This design was run with a modified .lib file in place of the original IHP SG13G2 PDK's. Gate delays, capacitances and power were changed (see the excerpt below), so these are not the results of the original IHP SG13G2. The PDK's .lef, .gds and wire RC files are unchanged.

--- src/rtl/sfx_pkg.sv ---
// ---------------------------------------------------------------------------
// sfx_pkg
//   Shared definitions for the sound-effect sequencer:
//     - effect identifiers (index = priority, higher wins)
//     - note_t : one table entry {half_period, duration}
//     - state_t: sequencer FSM encoding
//     - sfx_note()      : the game's note table (25.125 MHz pixel clock)
//     - sfx_test_note() : short-period table used for simulation
//     - id_width()      : index width helper, never narrower than 1 bit
//   No ports (package).
// ---------------------------------------------------------------------------
package sfx_pkg;

    localparam int NOTE_HALF_W = 16;
    localparam int NOTE_DUR_W  = 8;

    localparam int SFX_JUMP_FWD   = 0;
    localparam int SFX_JUMP_BACK  = 1;
    localparam int SFX_JUMP_RIGHT = 2;
    localparam int SFX_JUMP_LEFT  = 3;
    localparam int SFX_WIN        = 4;
    localparam int SFX_LOSE       = 5;

    typedef struct packed {
        logic [NOTE_HALF_W-1:0] half_period;
        logic [NOTE_DUR_W-1:0]  duration;
    } note_t;

    typedef enum logic [1:0] {
        ST_IDLE = 2'd0,
        ST_LOAD = 2'd1,
        ST_PLAY = 2'd2
    } state_t;

    function automatic int id_width(int n);
        return (n > 1) ? $clog2(n) : 1;
    endfunction

    function automatic note_t mk_note(int half_period, int duration);
        note_t n;
        n.half_period = NOTE_HALF_W'(half_period);
        n.duration    = NOTE_DUR_W'(duration);
        return n;
    endfunction

    // Half periods are clk cycles at 25.125 MHz: 25_125_000 / (2 * f_note).
    // A zero half period is a rest; a zero duration ends the effect early.
    function automatic note_t sfx_note(int id, int idx);
        note_t n;
        n = '0;
        case (id)
            SFX_JUMP_FWD: case (idx)     // C5 E5 G5
                0: n = mk_note(24008, 60);
                1: n = mk_note(19056, 60);
                2: n = mk_note(16024, 80);
                default: n = '0;
            endcase
            SFX_JUMP_BACK: case (idx)    // G5 E5 C5
                0: n = mk_note(16024, 60);
                1: n = mk_note(19056, 60);
                2: n = mk_note(24008, 80);
                default: n = '0;
            endcase
            SFX_JUMP_RIGHT: case (idx)   // E5 G5
                0: n = mk_note(19056, 50);
                1: n = mk_note(16024, 50);
                default: n = '0;
            endcase
            SFX_JUMP_LEFT: case (idx)    // G5 E5
                0: n = mk_note(16024, 50);
                1: n = mk_note(19056, 50);
                default: n = '0;
            endcase
            SFX_WIN: case (idx)          // C5 E5 G5 C6
                0: n = mk_note(24008, 120);
                1: n = mk_note(19056, 120);
                2: n = mk_note(16024, 120);
                3: n = mk_note(12004, 250);
                default: n = '0;
            endcase
            SFX_LOSE: case (idx)         // G4 rest F4 C4
                0: n = mk_note(32047, 150);
                1: n = mk_note(0,     50);
                2: n = mk_note(35972, 150);
                3: n = mk_note(48017, 250);
                default: n = '0;
            endcase
            default: n = '0;
        endcase
        return n;
    endfunction

    // Short periods so a whole effect fits in a few dozen cycles at a
    // 10 cycles-per-ms tick.
    function automatic note_t sfx_test_note(int id, int idx);
        note_t n;
        n = '0;
        if (id == 0) begin
            case (idx)
                0: n = mk_note(4, 2);
                1: n = mk_note(0, 1);
                2: n = mk_note(2, 1);
                default: n = '0;
            endcase
        end else begin
            case (idx)
                0: n = mk_note(id + 1, 3);
                1: n = mk_note(0, 1);
                2: n = mk_note(id + 2, 2);
                3: n = mk_note(3, 1);
                default: n = '0;
            endcase
        end
        return n;
    endfunction

endpackage

--- src/rtl/sfx_sequencer_if.sv ---
// ---------------------------------------------------------------------------
// sfx_sequencer_if
//   Game-logic side of the sound-effect sequencer.
//     enable  : global sound enable (0 = mute and abort)
//     trigger : NUM_SFX asynchronous level requests, rising edge = request
//     busy    : an effect is playing
//     sfx_id  : index of the effect playing (valid while busy)
//     sound   : square-wave audio pin
//   master = game logic / buttons, slave = sequencer.
// ---------------------------------------------------------------------------
interface sfx_sequencer_if
    import sfx_pkg::*;
#(
    parameter int NUM_SFX = 6
);
    localparam int ID_W = id_width(NUM_SFX);

    logic               enable;
    logic [NUM_SFX-1:0] trigger;
    logic               busy;
    logic [ID_W-1:0]    sfx_id;
    logic               sound;

    modport master (
        output enable,
        output trigger,
        input  busy,
        input  sfx_id,
        input  sound
    );

    modport slave (
        input  enable,
        input  trigger,
        output busy,
        output sfx_id,
        output sound
    );

endinterface

--- src/rtl/sfx_tone_gen.sv ---
// ---------------------------------------------------------------------------
// sfx_tone_gen
//   Square-wave generator: counts 0..half_period-1 and toggles the output
//   on each wrap. A zero half period is a rest and holds the output low.
//     clk, rst_n  : clock, asynchronous active-low reset
//     clear       : zero the counter and force the output low
//     half_period : half period in clk cycles
//     sound       : registered square-wave output
// ---------------------------------------------------------------------------
module sfx_tone_gen #(
    parameter int HALF_W = 16
) (
    input  logic              clk,
    input  logic              rst_n,
    input  logic              clear,
    input  logic [HALF_W-1:0] half_period,
    output logic              sound
);

    logic [HALF_W-1:0] tone_cnt;

    always_ff @(posedge clk or negedge rst_n) begin
        if (!rst_n) begin
            tone_cnt <= '0;
            sound    <= 1'b0;
        end else if (clear || half_period == '0) begin
            tone_cnt <= '0;
            sound    <= 1'b0;
        end else if (tone_cnt == half_period - HALF_W'(1)) begin
            tone_cnt <= '0;
            sound    <= ~sound;
        end else begin
            tone_cnt <= tone_cnt + HALF_W'(1);
        end
    end

endmodule

--- src/rtl/sfx_sequencer.sv ---
// ---------------------------------------------------------------------------
// sfx_sequencer
//   Plays the highest-priority triggered sound effect as a sequence of
//   square-wave notes from a constant note table. A higher-index request
//   restarts playback at that effect; equal or lower ones are dropped.
//     clk, rst_n : pixel clock, asynchronous active-low reset
//     bus        : sfx_sequencer_if.slave (enable, trigger in;
//                  busy, sfx_id, sound out)
//   TEST_TABLE selects the short simulation note table.
// ---------------------------------------------------------------------------
module sfx_sequencer
    import sfx_pkg::*;
#(
    parameter int CLK_FREQ_HZ   = 25_125_000,
    parameter int NUM_SFX       = 6,
    parameter int NOTES_PER_SFX = 4,
    parameter int HALF_W        = 16,
    parameter int DUR_W         = 8,
    parameter bit TEST_TABLE    = 1'b0
) (
    input  logic           clk,
    input  logic           rst_n,
    sfx_sequencer_if.slave bus
);

    localparam int ID_W  = id_width(NUM_SFX);
    localparam int IDX_W = id_width(NOTES_PER_SFX);
    localparam int TICK  = CLK_FREQ_HZ / 1000;
    localparam int PRE_W = (TICK > 1) ? $clog2(TICK) : 1;

    // -------------------------------------------------------------------
    // Trigger synchronisers and edge detect (run even while disabled, so a
    // trigger held across enable rising never looks like a new edge)
    // -------------------------------------------------------------------
    logic [NUM_SFX-1:0] trig_p0, trig_p1, trig_p2, req_p3;

    always_ff @(posedge clk or negedge rst_n) begin
        if (!rst_n) begin
            trig_p0 <= '0;
            trig_p1 <= '0;
            trig_p2 <= '0;
            req_p3  <= '0;
        end else begin
            trig_p0 <= bus.trigger;
            trig_p1 <= trig_p0;
            trig_p2 <= trig_p1;
            req_p3  <= trig_p1 & ~trig_p2;
        end
    end

    // Priority arbitration: the loop lets the highest set index win.
    logic            req_any;
    logic [ID_W-1:0] req_win;

    always_comb begin
        req_any = |req_p3;
        req_win = '0;
        for (int i = 0; i < NUM_SFX; i++) begin
            if (req_p3[i]) req_win = ID_W'(i);
        end
    end

    // -------------------------------------------------------------------
    // Sequencer state and datapath registers
    // -------------------------------------------------------------------
    state_t            state, state_nxt;
    logic [ID_W-1:0]   sfx_id_r;
    logic [IDX_W-1:0]  note_idx;
    logic [HALF_W-1:0] half_period;
    logic [DUR_W-1:0]  dur_cnt;
    logic [PRE_W-1:0]  prescale;

    note_t cur_note;
    logic  tick, preempt, note_zero, note_done, last_note;

    always_comb begin
        if (TEST_TABLE) cur_note = sfx_test_note(int'(sfx_id_r), int'(note_idx));
        else            cur_note = sfx_note(int'(sfx_id_r), int'(note_idx));
    end

    assign tick      = (prescale == PRE_W'(TICK - 1));
    assign preempt   = req_any && (req_win > sfx_id_r);
    assign note_zero = (cur_note.duration == '0);
    // The duration counter reaches zero on this tick.
    assign note_done = tick && (dur_cnt == DUR_W'(1));
    assign last_note = (note_idx == IDX_W'(NOTES_PER_SFX - 1));

    always_ff @(posedge clk or negedge rst_n) begin
        if (!rst_n) state <= ST_IDLE;
        else        state <= state_nxt;
    end

    always_comb begin
        state_nxt = state;
        case (state)
            ST_IDLE: begin
                if (req_any) state_nxt = ST_LOAD;
            end
            ST_LOAD: begin
                if (preempt)        state_nxt = ST_LOAD;
                else if (note_zero) state_nxt = ST_IDLE;
                else                state_nxt = ST_PLAY;
            end
            ST_PLAY: begin
                if (preempt)        state_nxt = ST_LOAD;
                else if (note_done) state_nxt = last_note ? ST_IDLE : ST_LOAD;
            end
            default: state_nxt = ST_IDLE;
        endcase
        if (!bus.enable) state_nxt = ST_IDLE;
    end

    logic busy, start_fx, adv_note, load_note, run, tone_clear;

    always_comb begin
        busy      = (state != ST_IDLE);
        // New effect: from idle, or a higher-priority restart.
        start_fx  = (state_nxt == ST_LOAD) && ((state == ST_IDLE) || preempt);
        adv_note  = (state == ST_PLAY) && (state_nxt == ST_LOAD) && !preempt;
        load_note = (state == ST_LOAD);
        run       = (state == ST_PLAY);
        // Silence on every edge that leaves PLAY or is not yet in PLAY, so
        // entering IDLE or LOAD drops the pin in the same cycle and a new
        // note always starts its half period from a cleared counter.
        tone_clear = (state != ST_PLAY) || (state_nxt != ST_PLAY);
    end

    always_ff @(posedge clk or negedge rst_n) begin
        if (!rst_n) begin
            sfx_id_r    <= '0;
            note_idx    <= '0;
            half_period <= '0;
            dur_cnt     <= '0;
            prescale    <= '0;
        end else begin
            if (start_fx) begin
                sfx_id_r <= req_win;
                note_idx <= '0;
            end else if (adv_note) begin
                note_idx <= note_idx + IDX_W'(1);
            end

            if (load_note) begin
                half_period <= HALF_W'(cur_note.half_period);
                dur_cnt     <= DUR_W'(cur_note.duration);
                prescale    <= '0;
            end else if (run) begin
                if (tick) begin
                    prescale <= '0;
                    dur_cnt  <= dur_cnt - DUR_W'(1);
                end else begin
                    prescale <= prescale + PRE_W'(1);
                end
            end
        end
    end

    // -------------------------------------------------------------------
    // Tone generation and outputs
    // -------------------------------------------------------------------
    logic sound;

    sfx_tone_gen #(
        .HALF_W (HALF_W)
    ) u_tone (
        .clk         (clk),
        .rst_n       (rst_n),
        .clear       (tone_clear),
        .half_period (half_period),
        .sound       (sound)
    );

    assign bus.busy   = busy;
    assign bus.sfx_id = sfx_id_r;
    assign bus.sound  = sound;

endmodule

--- src/flat_wrapper.sv ---
// flat-port wrapper written by rule: the top's interface ports become plain ports
module sfx_sequencer_flat import sfx_pkg::*;
#(
    parameter int CLK_FREQ_HZ   = 25_125_000,
    parameter int NUM_SFX       = 6,
    parameter int NOTES_PER_SFX = 4,
    parameter int HALF_W        = 16,
    parameter int DUR_W         = 8,
    parameter bit TEST_TABLE    = 1'b0
)
  (clk, rst_n, bus_enable, bus_trigger, bus_busy, bus_sfx_id, bus_sound);
  sfx_sequencer_if #(.NUM_SFX(NUM_SFX)) bus_i ();
  input  logic clk;
  input  logic rst_n;
  input wire logic [$bits(bus_i.enable)-1:0] bus_enable;
  input wire logic [$bits(bus_i.trigger)-1:0] bus_trigger;
  output wire logic [$bits(bus_i.busy)-1:0] bus_busy;
  output wire logic [$bits(bus_i.sfx_id)-1:0] bus_sfx_id;
  output wire logic [$bits(bus_i.sound)-1:0] bus_sound;
  assign bus_i.enable = bus_enable;
  assign bus_i.trigger = bus_trigger;
  assign bus_busy = bus_i.busy;
  assign bus_sfx_id = bus_i.sfx_id;
  assign bus_sound = bus_i.sound;
  sfx_sequencer #(.CLK_FREQ_HZ(CLK_FREQ_HZ), .NUM_SFX(NUM_SFX), .NOTES_PER_SFX(NOTES_PER_SFX), .HALF_W(HALF_W), .DUR_W(DUR_W), .TEST_TABLE(TEST_TABLE)) u_core (.clk(clk), .rst_n(rst_n), .bus(bus_i));
endmodule
--- config.mk ---
export PLATFORM = ihp-sg13g2
export DESIGN_NAME = sfx_sequencer_flat
export DESIGN_NICKNAME = d
export VERILOG_FILES = /design/src/rtl/sfx_pkg.sv /design/src/rtl/sfx_sequencer_if.sv /design/src/rtl/sfx_tone_gen.sv /design/src/rtl/sfx_sequencer.sv /design/src/flat_wrapper.sv
export SDC_FILE = /design/constraint.sdc
export NUM_CORES = 1
export LEC_CHECK = 0
export BUFFER_PORTS_ARGS = -buffer_cell sg13g2_buf_2
export CORE_UTILIZATION = 30
export DETAILED_ROUTE_END_ITERATION = 8
export LIB_FILES = /design/modified/sg13g2_stdcell_typ_1p20V_25C.lib
export PLACE_DENSITY = 0.49
export SLEW_MARGIN = 25
export SYNTH_ARGS = -nofsm -noshare
export SYNTH_HDL_FRONTEND = slang
export SYNTH_SLANG_ARGS = --single-unit
--- constraint.sdc ---
create_clock -name clk -period 2.8 [get_ports clk]
set_input_delay 0.56 -clock clk [delete_from_list [all_inputs] [get_ports clk]]
set_output_delay 0.56 -clock clk [all_outputs]
set_load 0.05 [all_outputs]
--- ihp-sg13g2_excerpts/config.mk ---
# Excerpt of ihp-sg13g2/config.mk
# The design's config.mk overrides what is set with ?=.
export DONT_USE_CELLS += \
sg13g2_lgcp_1 \
sg13g2_sighold \
sg13g2_slgcp_1 \
sg13g2_dfrbp_2
export IO_PLACER_V ?= Metal2
export IO_PLACER_H ?= Metal3
export CORE_MARGIN ?= 17.5
export PLACE_DENSITY ?= 0.65
export MIN_ROUTING_LAYER    ?= Metal2
export MAX_ROUTING_LAYER    ?= Metal5
--- ihp-sg13g2_excerpts/tech.lef ---
# Excerpt of ihp-sg13g2/lef/sg13g2_tech.lef
LAYER Metal2
  TYPE ROUTING ;
  DIRECTION VERTICAL ;
  PITCH 0.48 ;
  WIDTH 0.20 ;
END Metal2
LAYER Metal3
  TYPE ROUTING ;
  DIRECTION HORIZONTAL ;
  PITCH 0.42 ;
  WIDTH 0.20 ;
END Metal3
LAYER Metal4
  TYPE ROUTING ;
  DIRECTION VERTICAL ;
  PITCH 0.48 ;
  WIDTH 0.20 ;
END Metal4
LAYER Metal5
  TYPE ROUTING ;
  DIRECTION HORIZONTAL ;
  PITCH 0.42 ;
  WIDTH 0.20 ;
END Metal5
# Excerpt of ihp-sg13g2/lef/sg13g2_stdcell.lef
SITE CoreSite
  CLASS CORE ;
  SIZE 0.48 BY 3.78 ;
END CoreSite
--- ihp-sg13g2_excerpts/setRC.tcl ---
# Excerpt of ihp-sg13g2/setRC.tcl
# kohm/um and pF/um, for estimates until the routed wires are extracted.
set_layer_rc -layer Metal2 -resistance 2.53519E-03 -capacitance 1.69121E-04
set_layer_rc -layer Metal3 -resistance 1.54329E-03 -capacitance 1.82832E-04
set_layer_rc -layer Metal4 -resistance 6.31424E-04 -capacitance 1.66454E-04
set_layer_rc -layer Metal5 -resistance 6.84051E-04 -capacitance 8.57431E-05
set_wire_rc -signal -resistance 2.07259E-03 -capacitance 1.73072E-04
set_wire_rc -clock -resistance 2.48603E-03 -capacitance 1.44812E-04
--- ihp-sg13g2_excerpts/modified/cells.lib ---
/* Modified .lib (not the original IHP SG13G2 values) */
/* An excerpt, not the whole library; the values are the modified ones that the flow read. It holds,
   for a selection of cell families, the type with the most instances after synthesis (run 1). Some
   cells of the worst setup path after layout (run 1) are included. Some of that path's arcs have
   their delay table, with only the index points near the path's slews and loads. Where several
   tables fit an arc's edges, the slowest sets its delay; tables that set no delay on this path are
   left out. Further tables are examples, with their first few index points only. Other cells,
   attributes and tables are omitted. */
/* /design/modified/sg13g2_stdcell_typ_1p20V_25C.lib (modified) */
library (sg13g2_stdcell_typ_1p20V_25C) {
  delay_model : table_lookup;
  capacitive_load_unit (1,pf);
  leakage_power_unit : "1pW";
  time_unit : "1ns";
  voltage_unit : "1V";
  nom_voltage : 1.2;
  power_lut_template (POWER_7x7ds1) {
    variable_1 : input_transition_time;
    variable_2 : total_output_net_capacitance;
  }
  lu_table_template (TIMING_DELAY_7x7ds1) {
    variable_1 : input_net_transition;
    variable_2 : total_output_net_capacitance;
  }
  power_lut_template (passive_POWER_7x1ds1) {
    variable_1 : input_transition_time;
  }
  cell (sg13g2_a21oi_1) {
    area : 9.072;
    cell_leakage_power : 108.753;
    pin (Y) {
      direction : "output";
      function : "!((A1*A2)+B1)";
      max_capacitance : 0.3;
    }
    pin (A1) {
      direction : "input";
      capacitance : 0.0037674;
    }
    pin (A2) {
      direction : "input";
      capacitance : 0.00381186;
    }
    pin (B1) {
      direction : "input";
      capacitance : 0.00359786;
    }
  }
  cell (sg13g2_a221oi_1) {
    area : 14.5152;
    pin (Y) {
      direction : "output";
      function : "!((A1*A2)+(B1*B2)+C1)";
      max_capacitance : 0.3;
      timing () {
        related_pin : "A1";
        timing_sense : negative_unate;
        timing_type : combinational;
        when : "(A2 * B1 * !B2 * !C1)";
        cell_rise (TIMING_DELAY_7x7ds1) {
          index_1 ("0.0186, 0.0966, 0.174");
          index_2 ("0.001, 0.0234, 0.039");
          values ( \
            "0.179407, 0.516348, 0.747467", \
            "0.22703, 0.567504, 0.799198", \
            "0.260082, 0.606065, 0.838251" \
          );
        }
      }
    }
    pin (A1) {
      direction : "input";
      capacitance : 0.00370819;
    }
    pin (A2) {
      direction : "input";
      capacitance : 0.00375309;
    }
    pin (B1) {
      direction : "input";
      capacitance : 0.00365566;
    }
    pin (B2) {
      direction : "input";
      capacitance : 0.00377574;
    }
    pin (C1) {
      direction : "input";
      capacitance : 0.00356988;
    }
  }
  cell (sg13g2_and2_1) {
    area : 9.072;
    cell_leakage_power : 96.327;
    pin (X) {
      direction : "output";
      function : "(A*B)";
      max_capacitance : 0.3;
    }
    pin (A) {
      direction : "input";
      capacitance : 0.00246628;
    }
    pin (B) {
      direction : "input";
      capacitance : 0.00246004;
    }
  }
  cell (sg13g2_and3_1) {
    area : 12.7008;
    pin (X) {
      direction : "output";
      function : "(A*B*C)";
      max_capacitance : 0.3;
      timing () {
        related_pin : "C";
        timing_sense : positive_unate;
        timing_type : combinational;
        cell_rise (TIMING_DELAY_7x7ds1) {
          index_1 ("0.0966, 0.174");
          index_2 ("0.001, 0.0234");
          values ( \
            "0.2046, 0.322417", \
            "0.236807, 0.356884" \
          );
        }
      }
    }
    pin (A) {
      direction : "input";
      capacitance : 0.00245965;
    }
    pin (B) {
      direction : "input";
      capacitance : 0.00243898;
    }
    pin (C) {
      direction : "input";
      capacitance : 0.00244681;
    }
  }
  cell (sg13g2_buf_1) {
    area : 7.2576;
    cell_leakage_power : 105.904;
    pin (X) {
      direction : "output";
      function : "A";
      max_capacitance : 0.3;
      timing () {
        related_pin : "A";
        timing_sense : positive_unate;
        timing_type : combinational;
        cell_rise (TIMING_DELAY_7x7ds1) {
          index_1 ("0.0186, 0.0966, 0.174, 0.3294");
          index_2 ("0.001, 0.0234, 0.039, 0.0648");
          values ( \
            "0.0680902, 0.157982, 0.217681, 0.316222", \
            "0.113675, 0.204442, 0.264239, 0.362625", \
            "0.14219, 0.233967, 0.29365, 0.392202", \
            "0.182084, 0.277704, 0.337275, 0.435382" \
          );
        }
      }
    }
    pin (A) {
      direction : "input";
      capacitance : 0.00271607;
    }
  }
  cell (sg13g2_dfrbpq_1) {
    area : 48.9888;
    cell_leakage_power : 602.409;
    pin (Q) {
      direction : "output";
      function : "IQ";
      max_capacitance : 0.3;
      timing () {
        related_pin : "CLK";
        timing_sense : non_unate;
        timing_type : rising_edge;
        cell_fall (TIMING_DELAY_7x7ds1) {
          index_1 ("0.0186, 0.0966");
          index_2 ("0.001, 0.0234");
          values ( \
            "0.257656, 0.349227", \
            "0.320463, 0.412245" \
          );
        }
      }
    }
    pin (CLK) {
      direction : "input";
      capacitance : 0.00274198;
      internal_power () {
        rise_power (passive_POWER_7x1ds1) {
          index_1 ("0.0186, 0.0966");
          values ( \
            "0.00773276, 0.00746235" \
          );
        }
      }
    }
    pin (D) {
      direction : "input";
      capacitance : 0.00140542;
    }
    pin (RESET_B) {
      direction : "input";
      capacitance : 0.00503579;
    }
    ff (IQ,IQN) {
      clear : "RESET_B'";
      clocked_on : "CLK";
      next_state : "D";
    }
  }
  cell (sg13g2_inv_1) {
    area : 5.4432;
    cell_leakage_power : 78.754;
    pin (Y) {
      direction : "output";
      function : "!(A)";
      max_capacitance : 0.3;
      timing () {
        related_pin : "A";
        timing_sense : negative_unate;
        timing_type : combinational;
        cell_rise (TIMING_DELAY_7x7ds1) {
          index_1 ("0.0186, 0.0966, 0.174");
          index_2 ("0.001, 0.0234, 0.039");
          values ( \
            "0.0273511, 0.112913, 0.170422", \
            "0.0529784, 0.169414, 0.229215", \
            "0.0657809, 0.21417, 0.280945" \
          );
        }
      }
    }
    pin (A) {
      direction : "input";
      capacitance : 0.00329757;
    }
  }
  cell (sg13g2_mux2_1) {
    area : 18.144;
    cell_leakage_power : 147.803;
    pin (X) {
      direction : "output";
      function : "(!S*A0)+(S*A1)";
      max_capacitance : 0.3;
      timing () {
        related_pin : "A0";
        timing_sense : positive_unate;
        timing_type : combinational;
        cell_rise (TIMING_DELAY_7x7ds1) {
          index_1 ("0.0186, 0.0966, 0.174");
          index_2 ("0.001, 0.0234, 0.039");
          values ( \
            "0.0839835, 0.159055, 0.206242", \
            "0.121735, 0.19716, 0.24445", \
            "0.147425, 0.2238, 0.271242" \
          );
        }
      }
    }
    pin (A0) {
      direction : "input";
      capacitance : 0.00328105;
    }
    pin (A1) {
      direction : "input";
      capacitance : 0.00340384;
    }
    pin (S) {
      direction : "input";
      capacitance : 0.00595937;
    }
  }
  cell (sg13g2_nand2_1) {
    area : 7.2576;
    cell_leakage_power : 97.4947;
    pin (Y) {
      direction : "output";
      function : "!(A*B)";
      max_capacitance : 0.3;
    }
    pin (A) {
      direction : "input";
      capacitance : 0.00256848;
    }
    pin (B) {
      direction : "input";
      capacitance : 0.00265053;
    }
  }
  cell (sg13g2_nand4_1) {
    area : 10.8864;
    pin (Y) {
      direction : "output";
      function : "!(A*B*C*D)";
      max_capacitance : 0.3;
      timing () {
        related_pin : "D";
        timing_sense : negative_unate;
        timing_type : combinational;
        cell_fall (TIMING_DELAY_7x7ds1) {
          index_1 ("0.0966, 0.174, 0.3294");
          index_2 ("0.001, 0.0234");
          values ( \
            "0.134905, 0.359581", \
            "0.15686, 0.388661", \
            "0.189088, 0.438979" \
          );
        }
      }
    }
    pin (A) {
      direction : "input";
      capacitance : 0.00255522;
    }
    pin (B) {
      direction : "input";
      capacitance : 0.0026792;
    }
    pin (C) {
      direction : "input";
      capacitance : 0.00269587;
    }
    pin (D) {
      direction : "input";
      capacitance : 0.00266941;
    }
  }
  cell (sg13g2_nor2_1) {
    area : 7.2576;
    cell_leakage_power : 88.7281;
    pin (Y) {
      direction : "output";
      function : "!(A+B)";
      max_capacitance : 0.3;
      timing () {
        related_pin : "A";
        timing_sense : negative_unate;
        timing_type : combinational;
        cell_fall (TIMING_DELAY_7x7ds1) {
          index_1 ("0.0966, 0.174, 0.3294");
          index_2 ("0.001, 0.0234");
          values ( \
            "0.0524654, 0.125712", \
            "0.0678432, 0.161818", \
            "0.0884246, 0.216291" \
          );
        }
      }
      internal_power () {
        related_pin : "B";
        rise_power (POWER_7x7ds1) {
          index_1 ("0.0186, 0.0966, 0.174");
          index_2 ("0.001, 0.0234");
          values ( \
            "0.00266232, 0.00316028", \
            "0.00256289, 0.00285839", \
            "0.00274655, 0.00283202" \
          );
        }
      }
    }
    pin (A) {
      direction : "input";
      capacitance : 0.00279743;
    }
    pin (B) {
      direction : "input";
      capacitance : 0.00268554;
    }
  }
  cell (sg13g2_o21ai_1) {
    area : 9.072;
    cell_leakage_power : 136.771;
    pin (Y) {
      direction : "output";
      function : "!((A1+A2)*B1)";
      max_capacitance : 0.3;
      timing () {
        related_pin : "A2";
        timing_sense : negative_unate;
        timing_type : combinational;
        cell_fall (TIMING_DELAY_7x7ds1) {
          index_1 ("0.0186, 0.0966, 0.174");
          index_2 ("0.001, 0.0234");
          values ( \
            "0.0460072, 0.156397", \
            "0.0732018, 0.197427", \
            "0.0880674, 0.231253" \
          );
        }
      }
      internal_power () {
        related_pin : "B1";
        rise_power (POWER_7x7ds1) {
          index_1 ("0.0186, 0.0966, 0.174");
          index_2 ("0.001, 0.0234, 0.039");
          values ( \
            "0.00141543, 0.00184466, 0.00183829", \
            "0.00128725, 0.0016474, 0.00167997", \
            "0.00141118, 0.0015265, 0.00164046" \
          );
        }
      }
    }
    pin (A1) {
      direction : "input";
      capacitance : 0.00300068;
    }
    pin (A2) {
      direction : "input";
      capacitance : 0.00297313;
    }
    pin (B1) {
      direction : "input";
      capacitance : 0.00285657;
    }
  }
  cell (sg13g2_or2_1) {
    area : 9.072;
    cell_leakage_power : 68.937;
    pin (X) {
      direction : "output";
      function : "(A+B)";
      max_capacitance : 0.3;
      timing () {
        related_pin : "A";
        timing_sense : positive_unate;
        timing_type : combinational;
        cell_rise (TIMING_DELAY_7x7ds1) {
          index_1 ("0.0186, 0.0966");
          index_2 ("0.001, 0.0234, 0.039");
          values ( \
            "0.10146, 0.220214, 0.298393", \
            "0.168355, 0.28805, 0.366325" \
          );
        }
      }
    }
    pin (A) {
      direction : "input";
      capacitance : 0.0021725;
    }
    pin (B) {
      direction : "input";
      capacitance : 0.00202147;
    }
  }
  cell (sg13g2_xnor2_1) {
    area : 14.5152;
    cell_leakage_power : 146.075;
    pin (Y) {
      direction : "output";
      function : "!(A^B)";
      max_capacitance : 0.3;
      timing () {
        related_pin : "A";
        timing_sense : non_unate;
        timing_type : combinational;
        cell_rise (TIMING_DELAY_7x7ds1) {
          index_1 ("0.0186, 0.0966, 0.174");
          index_2 ("0.001, 0.0234");
          values ( \
            "0.0951932, 0.326226", \
            "0.143391, 0.38252", \
            "0.173333, 0.431142" \
          );
        }
      }
    }
    pin (A) {
      direction : "input";
      capacitance : 0.00505961;
    }
    pin (B) {
      direction : "input";
      capacitance : 0.00457948;
    }
  }
}
# results with the modified .lib
# Word-level counts from Yosys, hierarchy flattened
# Index checks and enable logic that the tools add are counted.
dict set report totals {
  register_bits 87
  wordCells 90
  out_inout_bits 5
  in_bits 9
}
dict set report op_classes {
  bitwise_logic 3
  order_cmp 1
  add_sub_neg 5
  mux 32
  n_reduce_logical 21
  eq_ne 16
}
# cell count
set ops {}
lappend ops {{24-bit one-hot mux with 4 select lines} 2}
lappend ops {{24-bit one-hot mux with 6 select lines} 1}
lappend ops {{23-bit one-hot mux with 3 select lines} 2}
lappend ops {{23-bit one-hot mux with 2 select lines} 2}
lappend ops {{15-bit two-way mux} 3}
lappend ops {{16-bit two-way mux} 2}
lappend ops {{8-bit two-way mux} 3}
lappend ops {{2-bit two-way mux} 10}
lappend ops {{16-bit by 1-bit adder with 16-bit output (second input constant)} 1}
lappend ops {{16-bit equality test} 1}
lappend ops {{16-bit logical NOT} 1}
lappend ops {{16-bit by 1-bit subtractor with 16-bit output (second input constant)} 1}
lappend ops {{15-bit by 1-bit adder with 15-bit output (second input constant)} 1}
lappend ops {{15-bit equality test (second input constant)} 1}
lappend ops {{2-bit nonzero test} 5}
lappend ops {{8-bit by 1-bit equality test with 1-bit output (second input constant)} 1}
lappend ops {{8-bit logical NOT} 1}
lappend ops {{8-bit by 1-bit subtractor with 8-bit output (second input constant)} 1}
lappend ops {{6-bit AND} 1}
lappend ops {{2-bit by 1-bit equality test with 1-bit output (second input constant)} 3}
lappend ops {{2-bit equality test (second input constant)} 3}
lappend ops {{3-bit by 2-bit equality test with 1-bit output (second input constant)} 2}
lappend ops {{3-bit equality test (second input constant)} 2}
lappend ops {{3-bit two-way mux} 2}
lappend ops {{other kinds (15)} 26}

# Longest topological paths before layout
# Gate-level depths: netlist (run 1).
dict set report depth {
  ltp_word 15
  mapped_depth 10
  depth_no_buf 7
}

# By module
# A second synthesis (run 1) with hierarchy kept.
dict set report hier_totals {
  cells_unflattened 530
  hier_area_um2 8570.7
}
# module seq_area_each_um2 n_inst cells_per_inst area_per_inst_um2
set by_module_without_submodules {}
lappend by_module_without_submodules {sfx_sequencer 3429.2 1 386 6375.3}
lappend by_module_without_submodules {sfx_tone_gen 832.8 1 144 2195.4}

# Worst setup path after synthesis (run 1)
# OpenSTA, ideal clock, no wires.
dict set report synth_path {
  path_kind {reg2reg}
  from {register u_core.sfx_id_r[1] (netlist: u_core.bus.sfx_id[1])}
  to {register u_core.u_tone.tone_cnt[12]}
  synth_period_minus_slack_ns 2.332
  setup_ns 0.209
  arrival_ns 2.123
  required_ns 2.591
  stages_incl_launch_ff 11
  slack_ns 0.468
  n_path_buf 3
  cell_sequence {dfrbpq_1 -> buf_8 -> or2_1 -> buf_1 -> nand2_1 -> a22oi_1 -> nand3_1 -> nor3_1 -> nand2_2 -> buf_8 -> nor2_1}
}
dict set report synth_via {
  elab_chain_len 11
  word_cells_on_any_way 19
  cone_classes {1 x order compare; 6 x eq/ne; 7 x mux; 5 x reduce/logical}
}
# element line
set synth_lines {}
lappend synth_lines {{start: declaration} sfx_sequencer.sv:67} ;# logic [ID_W-1:0] sfx_id_r;
lappend synth_lines {{start signal: assignment} sfx_sequencer.sv:137} ;# sfx_id_r <= req_win;
lappend synth_lines {{3-bit equality test (tied with other cells)} sfx_pkg.sv:51} ;# case (id)
lappend synth_lines {{24-bit one-hot mux with 6 select lines} sfx_pkg.sv:51}
lappend synth_lines {{8-bit logical NOT} sfx_sequencer.sv:83} ;# assign note_zero = (cur_note.duration == '0);
lappend synth_lines {{2-bit two-way mux} sfx_sequencer.sv:101} ;# else if (note_zero) state_nxt = ST_IDLE;
lappend synth_lines {{2-bit two-way mux} sfx_sequencer.sv:100} ;# if (preempt) state_nxt = ST_LOAD;
lappend synth_lines {{2-bit one-hot mux with 3 select lines *} sfx_sequencer.sv:95} ;# case (state)
lappend synth_lines {{2-bit two-way mux *} sfx_sequencer.sv:110} ;# if (!bus.enable) state_nxt = ST_IDLE;
lappend synth_lines {{2-bit != test *} sfx_sequencer.sv:125} ;# tone_clear = (state != ST_PLAY) || (state_nxt != ST_PLAY);
lappend synth_lines {{1-bit logical OR *} sfx_sequencer.sv:125}
lappend synth_lines {{1-bit logical OR *} sfx_tone_gen.sv:26} ;# end else if (clear || half_period == '0) begin
lappend synth_lines {{16-bit two-way mux *} sfx_tone_gen.sv:26}
lappend synth_lines {{end signal: assignment} sfx_tone_gen.sv:33} ;# tone_cnt <= tone_cnt + HALF_W'(1);
lappend synth_lines {{end: declaration} sfx_tone_gen.sv:20} ;# logic [HALF_W-1:0] tone_cnt;
# Mark *: on every way between the ends. The rest lies on a longest branch, timed or not.
# A chain may end at the register's enable or synchronous reset.

# Worst setup path after layout (run 1)
dict set report layout_path {
  from {register u_core.half_period[1]}
  to {register u_core.u_tone.tone_cnt[8]}
}
dict set report layout_via {
  elab_chain_len 4
  word_cells_on_any_way 6
  cone_classes {1 x add/sub; 1 x eq/ne; 2 x mux; 2 x reduce/logical}
}
# element line
set layout_lines {}
lappend layout_lines {{start: declaration} sfx_sequencer.sv:69} ;# logic [HALF_W-1:0] half_period;
lappend layout_lines {{start signal: assignment} sfx_sequencer.sv:144} ;# half_period <= HALF_W'(cur_note.half_period);
lappend layout_lines {{16-bit by 1-bit subtractor with 16-bit output} sfx_tone_gen.sv:29} ;# end else if (tone_cnt == half_period - HALF_W'(1)) begin
lappend layout_lines {{16-bit equality test} sfx_tone_gen.sv:29}
lappend layout_lines {{16-bit two-way mux} sfx_tone_gen.sv:29}
lappend layout_lines {{16-bit two-way mux *} sfx_tone_gen.sv:26}
# Marked as above.

# Cells and area after synthesis (run 1), for the excerpt's cell types
# lib_cell count area_um2
set synth_cell_usage {}
lappend synth_cell_usage {dfrbpq_1 87 4262.0}
lappend synth_cell_usage {o21ai_1 67 607.8}
lappend synth_cell_usage {nor2_1 56 406.4}
lappend synth_cell_usage {nand2_1 55 399.2}
lappend synth_cell_usage {a21oi_1 34 308.4}
lappend synth_cell_usage {buf_1 23 166.9}
lappend synth_cell_usage {inv_1 23 125.2}
lappend synth_cell_usage {and2_1 20 181.4}
lappend synth_cell_usage {xnor2_1 18 261.3}
lappend synth_cell_usage {nand4_1 11 119.8}
lappend synth_cell_usage {mux2_1 9 163.3}
lappend synth_cell_usage {or2_1 8 72.6}
lappend synth_cell_usage {a221oi_1 4 58.1}
lappend synth_cell_usage {and3_1 4 50.8}
lappend synth_cell_usage {{types not in the excerpt (19)} 144 1614.4}
lappend synth_cell_usage {total 563 8797.6}

# Worst setup path after layout (run 1), arc by arc
# Extracted parasitics: loads include the wires, and delays are computed at the effective capacitance, not at the whole load.
dict set report layout_launch {
  path_kind {reg2reg}
  launch_clk_at_ns 0.4574
}
# lib_cell arc edge_in_out input_wire_delay_ns input_transition_ns fanout output_load_pF arc_delay_ns out_arrival_ns
set layout_arcs {}
lappend layout_arcs {dfrbpq_1 CLK->Q rise->fall 0.0000 0.0442 4 0.0198 0.3550 0.8123}
lappend layout_arcs {nor4_2 B->Y fall->rise 0.0002 0.1142 7 0.0301 0.3178 1.1303}
lappend layout_arcs {buf_1 A->X rise->rise 0.0003 0.3095 5 0.0205 0.2596 1.3902}
lappend layout_arcs {and3_1 C->X rise->rise 0.0002 0.1294 1 0.0036 0.2320 1.6223}
lappend layout_arcs {o21ai_1 A2->Y rise->fall 0.0000 0.0572 1 0.0058 0.0845 1.7068}
lappend layout_arcs {a221oi_1 A1->Y fall->rise 0.0001 0.0725 1 0.0036 0.2510 1.9579}
lappend layout_arcs {nand4_1 D->Y rise->fall 0.0000 0.1971 3 0.0127 0.2843 2.2423}
lappend layout_arcs {nand2_2 B->Y fall->rise 0.0001 0.2350 3 0.0109 0.1166 2.3589}
lappend layout_arcs {buf_1 A->X rise->rise 0.0001 0.0869 8 0.0317 0.2302 2.5893}
lappend layout_arcs {nor2_1 A->Y rise->fall 0.0003 0.1850 1 0.0032 0.0790 2.6685}
dict set report layout_path_end {
  arrival_ns 2.6686
  required_ns 3.0647
  slack_ns 0.3962
}

# results with the modified .lib
==> results.json, run 1 <==
{
  "place_congestion": 0.4764,
  "gr-usage-all-layers_pct": 5.065,
  "stdcell_area_mm2": 0.009832,
  "required_ns": 3.06,
  "worstSetupPathType": "register to register",
  "violations": "max-fanout violations",
  "n_fill_cell": 1835,
  "coreArea_mm2": 0.02842,
  "critPathMaxFanout": 8,
  "grt_pass1_vias": 4061,
  "path_clk_slew_ns": 0.04,
  "ys_seq_area_share_pct": 48.45,
  "worstPathCellList": "nor4_2 > buf_1 > and3_1 > o21ai_1 > a221oi_1 > nand4_1 > nand2_2 > buf_1 > nor2_1",
  "place_hpwl_um": 11470,
  "post_cts_resized": 0,
  "timing.final.setup_violations": 0,
  "ir_drop_v": 0.005832,
  "hold_violations": 0,
  "timing.slew.headroom_pct": 84.66,
  "ys_ff_latch": 87,
  "antenna_cells": 0,
  "finClkSkew_ns": 0.01558,
  "grt_pass1_wl_um": 24950,
  "rr_endpoint": "u_core.u_tone.tone_cnt[8]",
  "hold_depth": 1,
  "remaining_drc_errors": 0,
  "cts.sinks": 87,
  "first_pass_iters": 4,
  "io_buffers": 13,
  "die_area_mm2": 0.04254,
  "start_util_pct": 30.96,
  "drt_iter0_drc": 271,
  "worstMarginPinSlew_ns": 0.3847,
  "final_common_cell": "dfrbpq_1",
  "p_clk_share_pct": 34.1,
  "ctsHoldBuffers": 0,
  "syn-cell-area_mm2": 0.008798,
  "outcome": "finished with violations",
  "syn_area_per_cell_um2": 15.63,
  "postCtsSetupRepairBufs": 0,
  "worstHoldEndpoint": "u_core.trig_p0[5]",
  "antenna_left": 0,
  "fin_crit_ns": 2.404,
  "ys_types": 33,
  "finalCritPeriodShare_pct": 85.85,
  "drive_above_1_share_pct": 5.618,
  "max-clock-path-buffers": 2,
  "arrival_ns": 2.67,
  "overflow": 0,
  "p_int_uw": 2624,
  "r2r_slack_ns": 0.40,
  "rows": 44,
  "cpPeakStageDelay_ns": 0.35,
  "p_comb_share_pct": 27.0,
  "r2r_cells": 9,
  "min_from": "bus_trigger[5]",
  "r2r-start": "u_core.half_period[1]",
  "slew_viol_final": 0,
  "max_clock_freq_ghz": 0.4160,
  "cts_tree": "done",
  "rsz0062_at_grt": "false",
  "p_leak_uw": 0.8102,
  "antenna_found_initial": 0,
  "clockRootBuffer": "buf_8",
  "cts_inserted_buffers": 17,
  "htree_levels": 4,
  "fin_nets": 625,
  "area_growth_pct": 11.75,
  "drv_fanout": 1,
  "ys_warn_count": 1,
  "drv_cap": 0,
  "wire_per_inst_um": 24.32,
  "p_total_uw": 3864,
  "p_seq_share_pct": 39.0,
  "p_sw_share_pct": 32.08,
  "taps": 0,
  "syn-instance-count": 563,
  "grt_start_max_net_pins": 17,
  "tns_ns": 0,
  "end_kind": "register",
  "place_area_mm2": 0.009018,
  "crit_top_cell": "buf_1",
  "clock_latency_ns": 0.47,
  "wl_um": 15150,
  "mostFrequentLayoutCells": "dfrbpq_1 (87), o21ai_1 (67), buf_1 (59)",
  "p_per_area_mw_per_mm2": 393.0,
  "die_w_um": 206.3,
  "cp-start-kind": "register",
  "crit_path_top_delay_cell": "dfrbpq_1",
  "p_sw_uw": 1240,
  "num_io_pins": 14,
  "synthesis.nets": 572,
  "vias": 3964,
  "vias_per_cell": 6.363,
  "worstHoldPathType": "input port to register",
  "die-height_um": 206.3
}
## cell type report
class                           instances  area [µm²]  area share, %
Clock buffer                           26       814.7          8.286
Sequential cell                        87        4262          43.35
Timing Repair Buffer                   63       480.8          4.890
Multi-Input combinational cell        424        4150          42.20
Inverter                               23       125.2          1.273
## how the worst max path moves through the flow
| stage | endpoint | slack [ns] | startpoint | cells past startpoint |
|---|---|---|---|---|
| 2_1_floorplan | u_core.u_tone.tone_cnt[12] | 0.47 | u_core.bus.sfx_id[1] | 10 |
| 3_3_place_gp | u_core.u_tone.tone_cnt[10] | 0.41 | u_core.half_period[1] | 9 |
| 3_5_place_dp | u_core.u_tone.tone_cnt[10] | 0.37 | u_core.half_period[1] | 9 |
| 4_1_cts | u_core.u_tone.tone_cnt[8] | 0.38 | u_core.half_period[1] | 9 |
| 5_1_grt | u_core.u_tone.tone_cnt[1] | 0.18 | u_core.half_period[1] | 9 |
| 6_report | u_core.u_tone.tone_cnt[8] | 0.40 | u_core.half_period[1] | 9 |
## power by group through the flow
stage / combinational, µW / clock, µW / sequential [µW]
floorplan: 764 / 0 / 1510
finish: 1040 / 1320 / 1510
global placement: 1030 / 0 / 1520
global route: 1170 / 1390 / 1530
detailed placement: 1030 / 0 / 1530
CTS: 1040 / 1350 / 1510
## worst max-delay path: cells and delay by family (launching register included)
family,cells,cell delay (ns)
flip-flops,1,0.35
AO/OA/AOI/OAI,2,0.33
AND/OR/NAND/NOR,5,1.03
buffers and inverters,2,0.49
## synth_stat cells, drive strengths merged
cell,instances,area [µm²]
nand2,56,410.1
mux2,9,163.3
and4,4,58.06
a221oi,4,58.06
nor2,57,417.3
nand3,25,226.8
or2,8,72.58
or4,2,29.03
nor4,7,97.98
xnor2,18,261.3
nand3b,7,88.91
nand4,11,119.8
a21o,15,190.5
a21oi,34,308.4
nand2b,13,117.9
dfrbpq,87,4262
and2,20,181.4
and3,4,50.80
a22oi,11,119.3
xor2,16,232.2
buf,29,261.3
inv,23,125.2
or3,1,12.70
nor3,17,161.5
o21ai,67,607.8
nor2b,18,163.3
## stage by stage
stage | setup WS [ns] | cells | hold WS [ns] | utilization [%]
6_report | 0.3962 | 623 | 0.2152 | 34.60
5_1_grt | 0.1762 | 623 | 0.1528 | 34.60
4_1_cts | 0.3787 | 623 | 0.1859 | 34.60
3_5_place_dp | 0.3731 | 597 | 0.3133 | 31.73
3_3_place_gp | 0.4138 | 597 | 0.3149 | 31.73
2_1_floorplan | 0.4682 | 563 | 0.3120 | -
## flip-flops by register name (all words and copies together) (netlist names), 3 cells and up
| signal | flops |
|---|---|
| u_core.bus.sfx_id | 3 |
| u_core.trig_p1 | 6 |
| u_core.dur_cnt | 8 |
| u_core.trig_p2 | 6 |
| u_core.trig_p0 | 6 |
| u_core.u_tone.tone_cnt | 16 |
| u_core.half_period | 16 |
| u_core.req_p3 | 6 |
| u_core.prescale | 15 |
## layer usage
metal   wire (µm)  vias to the layer above  track usage, %
Metal1          -                     2113               -
Metal2       7934                     1766           12.20
Metal3       6737                       83           8.244
Metal4        475                        2          0.2192
Metal5          6                        -               0
## cell families after synthesis
group / share of synthesized area, %
and+or+nand+nor: 25.10
AOI/OAI and AO/OA: 14.60
xor gates and xnor gates: 5.610
buffers and inverters: 4.393
muxes: 1.856
DFF: 48.45
No activity file was read; power rests on OpenSTA's default activity.
==> inputs of run 2 (changes only) <==
--- a/config.mk
+++ b/config.mk
@@ -10,6 +10,7 @@
 export DETAILED_ROUTE_END_ITERATION = 8
 export LIB_FILES = /design/modified/sg13g2_stdcell_typ_1p20V_25C.lib
 export PLACE_DENSITY = 0.49
+export REMOVE_ABC_BUFFERS = 1
 export SLEW_MARGIN = 25
 export SYNTH_ARGS = -nofsm -noshare
 export SYNTH_HDL_FRONTEND = slang
# results with the modified .lib
==> run 2 against run 1 <==
  * The flow still finishes with violations (max-fanout violations)
  * Worst setup slack lost 0.12 ns
  * Critical endpoint is now bus_busy
  * Clock skew shrank 0.0014 ns
  * Critical path type is now register to output pin
  * Register-to-register slack lost 0.08 ns
  * Combinational power is essentially flat
==> results.json, run 2 (synthesized netlist as in run 1, its figures left out) <==
{
  "outcome": "finished with violations",
  "violations": "max-fanout violations",
  "ir_drop_v": 0.004057,
  "drv_cap": 0,
  "critPathMaxFanout": 8,
  "arrival_ns": 1.96,
  "io_buffers": 13,
  "first_pass_iters": 4,
  "p_leak_uw": 0.8115,
  "antenna_found_initial": 0,
  "htree_levels": 4,
  "p_int_uw": 2624,
  "remaining_drc_errors": 0,
  "ctsHoldBuffers": 0,
  "die_w_um": 206.3,
  "vias": 3964,
  "setup_slack_ns": 0.2797,
  "cp-start-kind": "register",
  "p_per_area_mw_per_mm2": 393.6,
  "fin_crit_ns": 2.520,
  "path_clk_slew_ns": 0.05,
  "wire_per_inst_um": 24.35,
  "slew_viol_final": 0,
  "max_clock_freq_ghz": 0.3968,
  "timing.final.setup_violations": 0,
  "end_kind": "output pin",
  "grt_pass1_vias": 3844,
  "antenna_cells": 0,
  "start_util_pct": 30.96,
  "metal3_length_um": 6790,
  "rsz0062_at_grt": "false",
  "timing.slew.headroom_pct": 85.71,
  "worstSetupPathType": "register to output pin",
  "die_area_mm2": 0.04254,
  "mostFrequentLayoutCells": "dfrbpq_1 (87), o21ai_1 (67), buf_1 (58)",
  "p_total_uw": 3870,
  "fin_nets": 625,
  "p_clk_share_pct": 34.1,
  "drive_above_1_share_pct": 5.778,
  "hold_slack_ns": 0.2092,
  "grt_start_max_net_pins": 17,
  "drt-metal2-wl_um": 7971,
  "post_cts_resized": 0,
  "coreArea_mm2": 0.02842,
  "finalCritPeriodShare_pct": 90.01,
  "area_growth_pct": 11.78,
  "drv_fanout": 1,
  "vias_per_cell": 6.363,
  "p_comb_share_pct": 26.9,
  "worstMarginPinSlew_ns": 0.3584,
  "die-height_um": 206.3,
  "place_congestion": 0.4846,
  "place_hpwl_um": 11680,
  "worstHoldPathType": "input port to register",
  "num_io_pins": 14,
  "cts.sinks": 87,
  "drt_iter0_drc": 304,
  "max-clock-path-buffers": 2,
  "reg_top3": "u_core.half_period: 16 flops, u_core.u_tone.tone_cnt: 16 flops, u_core.prescale: 15 flops",
  "post-place-ws_ns": 0.3406,
  "finClkSkew_ns": 0.01416,
  "gr-usage-all-layers_pct": 4.947,
  "taps": 0,
  "wl_um": 15170,
  "metal4_length_um": 407,
  "p_sw_uw": 1245,
  "p_sw_share_pct": 32.18,
  "antenna_left": 0,
  "grt_pass1_wl_um": 24210,
  "cts_inserted_buffers": 17,
  "overflow": 0,
  "fin_util_pct": 34.60,
  "p_seq_share_pct": 39.0,
  "clockRootBuffer": "buf_8",
  "hold_violations": 0,
  "final_common_cell": "dfrbpq_1",
  "tns_ns": 0,
  "required_ns": 2.24,
  "postCtsSetupRepairBufs": 0,
  "clock_latency_ns": 0.47,
  "cts_tree": "done",
  "rows": 44
}
run 2: worst max-delay path, cell delays in order (launching register included):
cell and delay, ns:
dfrbpq_1 0.41, inv_1 0.29, buf_1 0.29, nand2_1 0.23, buf_2 0.27
run 2: per-stage QoR:
stage | area (µm²) | std cells
after CTS | 9834 | 623
after global placement | 9019 | 597
after global routing | 9834 | 623
final | 9834 | 623
after floorplan | 8537 | 534
after detailed placement | 9019 | 597
run 2: area by class of cell:
type	count	area (µm²)
clock buffers	26	814.7
multi-input cells	424	4150
repair buffers	63	482.6
inverters	23	125.2
fillers	1838	18590
flip-flops and latches	87	4262
run 2: power groups by stage:
stage               Combinational [µW]  Sequential (µW)  Clock (µW)
floorplan                          641             1570           0
global route                      1160             1530        1400
finish                            1040             1510        1320
CTS                               1040             1510        1350
detailed placement                1030             1530           0
global placement                  1030             1520           0
run 2: worst paths after layout:
path / from / end / slack [ns] / depth (start not counted)
setup / recovery: u_core.state[1] / bus_busy / 0.28 / 4
hold / removal: bus_trigger[1] / u_core.trig_p0[1] / 0.21 / 1
setup reg to reg: u_core.half_period[1] / u_core.u_tone.tone_cnt[14] / 0.32 / 8
hold reg to reg: u_core.trig_p0[4] / u_core.trig_p1[4] / 0.33 / 0
max in group asynchronous: rst_n / u_core.u_tone.tone_cnt[0] / 1.57 / 3
min in group asynchronous: rst_n / u_core.trig_p0[3] / 0.43 / 1
run 2: metal layers:
layer   part of all wire (%)  vias up  track usage [%]
Metal5                     0        -                0
Metal4                   2.7        0           0.1148
Metal3                    45       81            8.106
Metal2                    53     1765            11.95
Metal1                     -     2118                -
==> inputs of run 3 (changes only) <==
--- a/config.mk
+++ b/config.mk
@@ -6,6 +6,7 @@
 export NUM_CORES = 1
 export LEC_CHECK = 0
 export BUFFER_PORTS_ARGS = -buffer_cell sg13g2_buf_2
+export CORE_ASPECT_RATIO = 1.75
 export CORE_UTILIZATION = 30
 export DETAILED_ROUTE_END_ITERATION = 8
 export LIB_FILES = /design/modified/sg13g2_stdcell_typ_1p20V_25C.lib
# results with the modified .lib
==> run 3 against run 2 <==
  * The flow still finishes with violations (max-fanout violations)
  * Non-clock buffer count decreased by 2
  * Cell area decreased by 0.15%
  * Sequential power about the same
  * Die area increased by 1.1%
  * Clock skew increased by 0.0016 ns
  * Critical path type is now register to register
  * Critical endpoint is now u_core.u_tone.tone_cnt[2]
  * Largest power group unchanged
==> results.json, run 3 (synthesized netlist as in run 1, its figures left out) <==
{
  "place_area_mm2": 0.009005,
  "vias": 4029,
  "required_ns": 3.06,
  "antenna_found_initial": 0,
  "outcome": "finished with violations",
  "fin_util_pct": 34.10,
  "cts_inserted_buffers": 17,
  "r2r_slack_ns": 0.29,
  "place_hpwl_um": 12490,
  "rr_endpoint": "u_core.u_tone.tone_cnt[2]",
  "crit_path_start": "u_core.half_period[2]",
  "ctsHoldBuffers": 0,
  "cts.sinks": 87,
  "setup_slack_ns": 0.2852,
  "clockRootBuffer": "buf_8",
  "cp-start-kind": "register",
  "mostFrequentLayoutCells": "dfrbpq_1 (87), o21ai_1 (67), nor2_1 (56), buf_1 (56), nand2_1 (55)",
  "path_clk_slew_ns": 0.05,
  "post-place-ws_ns": 0.3004,
  "r2r-start": "u_core.half_period[2]",
  "max-clock-path-buffers": 2,
  "clock_latency_ns": 0.47,
  "grt_pass1_vias": 3888,
  "arrival_ns": 2.77,
  "worstSetupPathType": "register to register",
  "timing.final.setup_violations": 0,
  "taps": 0,
  "vias_per_cell": 6.488,
  "antenna_left": 0,
  "die_w_um": 164.5,
  "reg_top3": "u_core.half_period: 16 flops, u_core.u_tone.tone_cnt: 16 flops, u_core.prescale: 15 flops",
  "area_growth_pct": 11.61,
  "endpoint": "u_core.u_tone.tone_cnt[2]",
  "r2r_cells": 9,
  "remaining_drc_errors": 0,
  "hold_violations": 0,
  "ir_drop_v": 0.007749,
  "start_util_pct": 30.55,
  "slew_viol_final": 0,
  "wl_um": 16260,
  "die_area_mm2": 0.04301,
  "drv_fanout": 1,
  "wire_per_inst_um": 26.19,
  "drt_iter0_drc": 264,
  "end_kind": "register",
  "gr-usage-all-layers_pct": 5.320,
  "critPathMaxFanout": 8,
  "timing.slew.headroom_pct": 84.73,
  "place_congestion": 0.4600,
  "first_pass_iters": 4,
  "coreArea_mm2": 0.02880,
  "postCtsSetupRepairBufs": 0,
  "drive_above_1_share_pct": 5.797,
  "num_io_pins": 14,
  "io_buffers": 13,
  "worstMarginPinSlew_ns": 0.3828,
  "overflow": 0,
  "max_clock_freq_ghz": 0.3976,
  "antenna_cells": 0,
  "violations": "max-fanout violations",
  "rows": 59,
  "rsz0062_at_grt": "false",
  "die-height_um": 261.5,
  "finClkSkew_ns": 0.01577,
  "worstHoldPathType": "input port to register",
  "grt_start_max_net_pins": 17,
  "fin_nets": 623,
  "fin_crit_ns": 2.515,
  "final_common_cell": "dfrbpq_1",
  "stdcell_area_mm2": 0.009820,
  "tns_ns": 0,
  "p_total_uw": 3903,
  "p_per_area_mw_per_mm2": 397.5,
  "p_leak_uw": 0.8268,
  "htree_levels": 4,
  "drv_cap": 0,
  "cts_tree": "done",
  "finalCritPeriodShare_pct": 89.81,
  "grt_pass1_wl_um": 26010,
  "post_cts_resized": 0
}
[run 3: worst min-delay path by stage]
stage                            from  cells after the start                end  slack (ns)
floorplan           u_core.trig_p0[0]                      0  u_core.trig_p1[0]        0.31
global placement    u_core.trig_p0[5]                      0  u_core.trig_p1[5]        0.31
detailed placement  u_core.trig_p0[2]                      0  u_core.trig_p1[2]        0.31
CTS                    bus_trigger[1]                      1  u_core.trig_p0[1]        0.18
global route           bus_trigger[2]                      1  u_core.trig_p0[2]        0.17
finish                 bus_trigger[1]                      1  u_core.trig_p0[1]        0.22
[run 3: metrics by stage]
step | hold slack, ns | instances
after floorplan | 0.3120 | 534
after global placement | 0.3139 | 595
after detailed placement | 0.3133 | 595
after CTS | 0.1842 | 621
after global routing | 0.1729 | 621
final | 0.2202 | 621
[run 3: cell type report]
cell class / instances / area (µm²)
inverters: 23 / 125.2
repair buffers: 61 / 468.1
flip-flops and latches: 87 / 4262
fillers: 1871 / 18980
multi-input cells: 424 / 4150
clock buffers: 26 / 814.7
[run 3: metal layers]
| layer | wire (µm) | up-vias | global-route usage (%) |
|---|---|---|---|
| Metal5 | 0 | - | 0 |
| Metal2 | 9775 | 1808 | 14.97 |
| Metal1 | - | 2118 | - |
| Metal3 | 5869 | 103 | 6.958 |
| Metal4 | 619 | 0 | 0.09198 |
[run 3: power by group]
| part | internal, µW | total (µW) | switching [µW] |
|---|---|---|---|
| Clock | 893 | 1320 | 431 |
| Combinational | 365 | 1060 | 697 |
| Sequential | 1370 | 1520 | 151 |
[run 3: worst max-delay path, cell delays in order (launching register included)]
cell and delay [ns]:
dfrbpq_1 0.35, nor4_2 0.30, buf_1 0.30, nand4_1 0.23, mux2_1 0.22, a221oi_1 0.17, nand4_1 0.30, nand2_2 0.11
buf_1 0.24, nor2_1 0.09
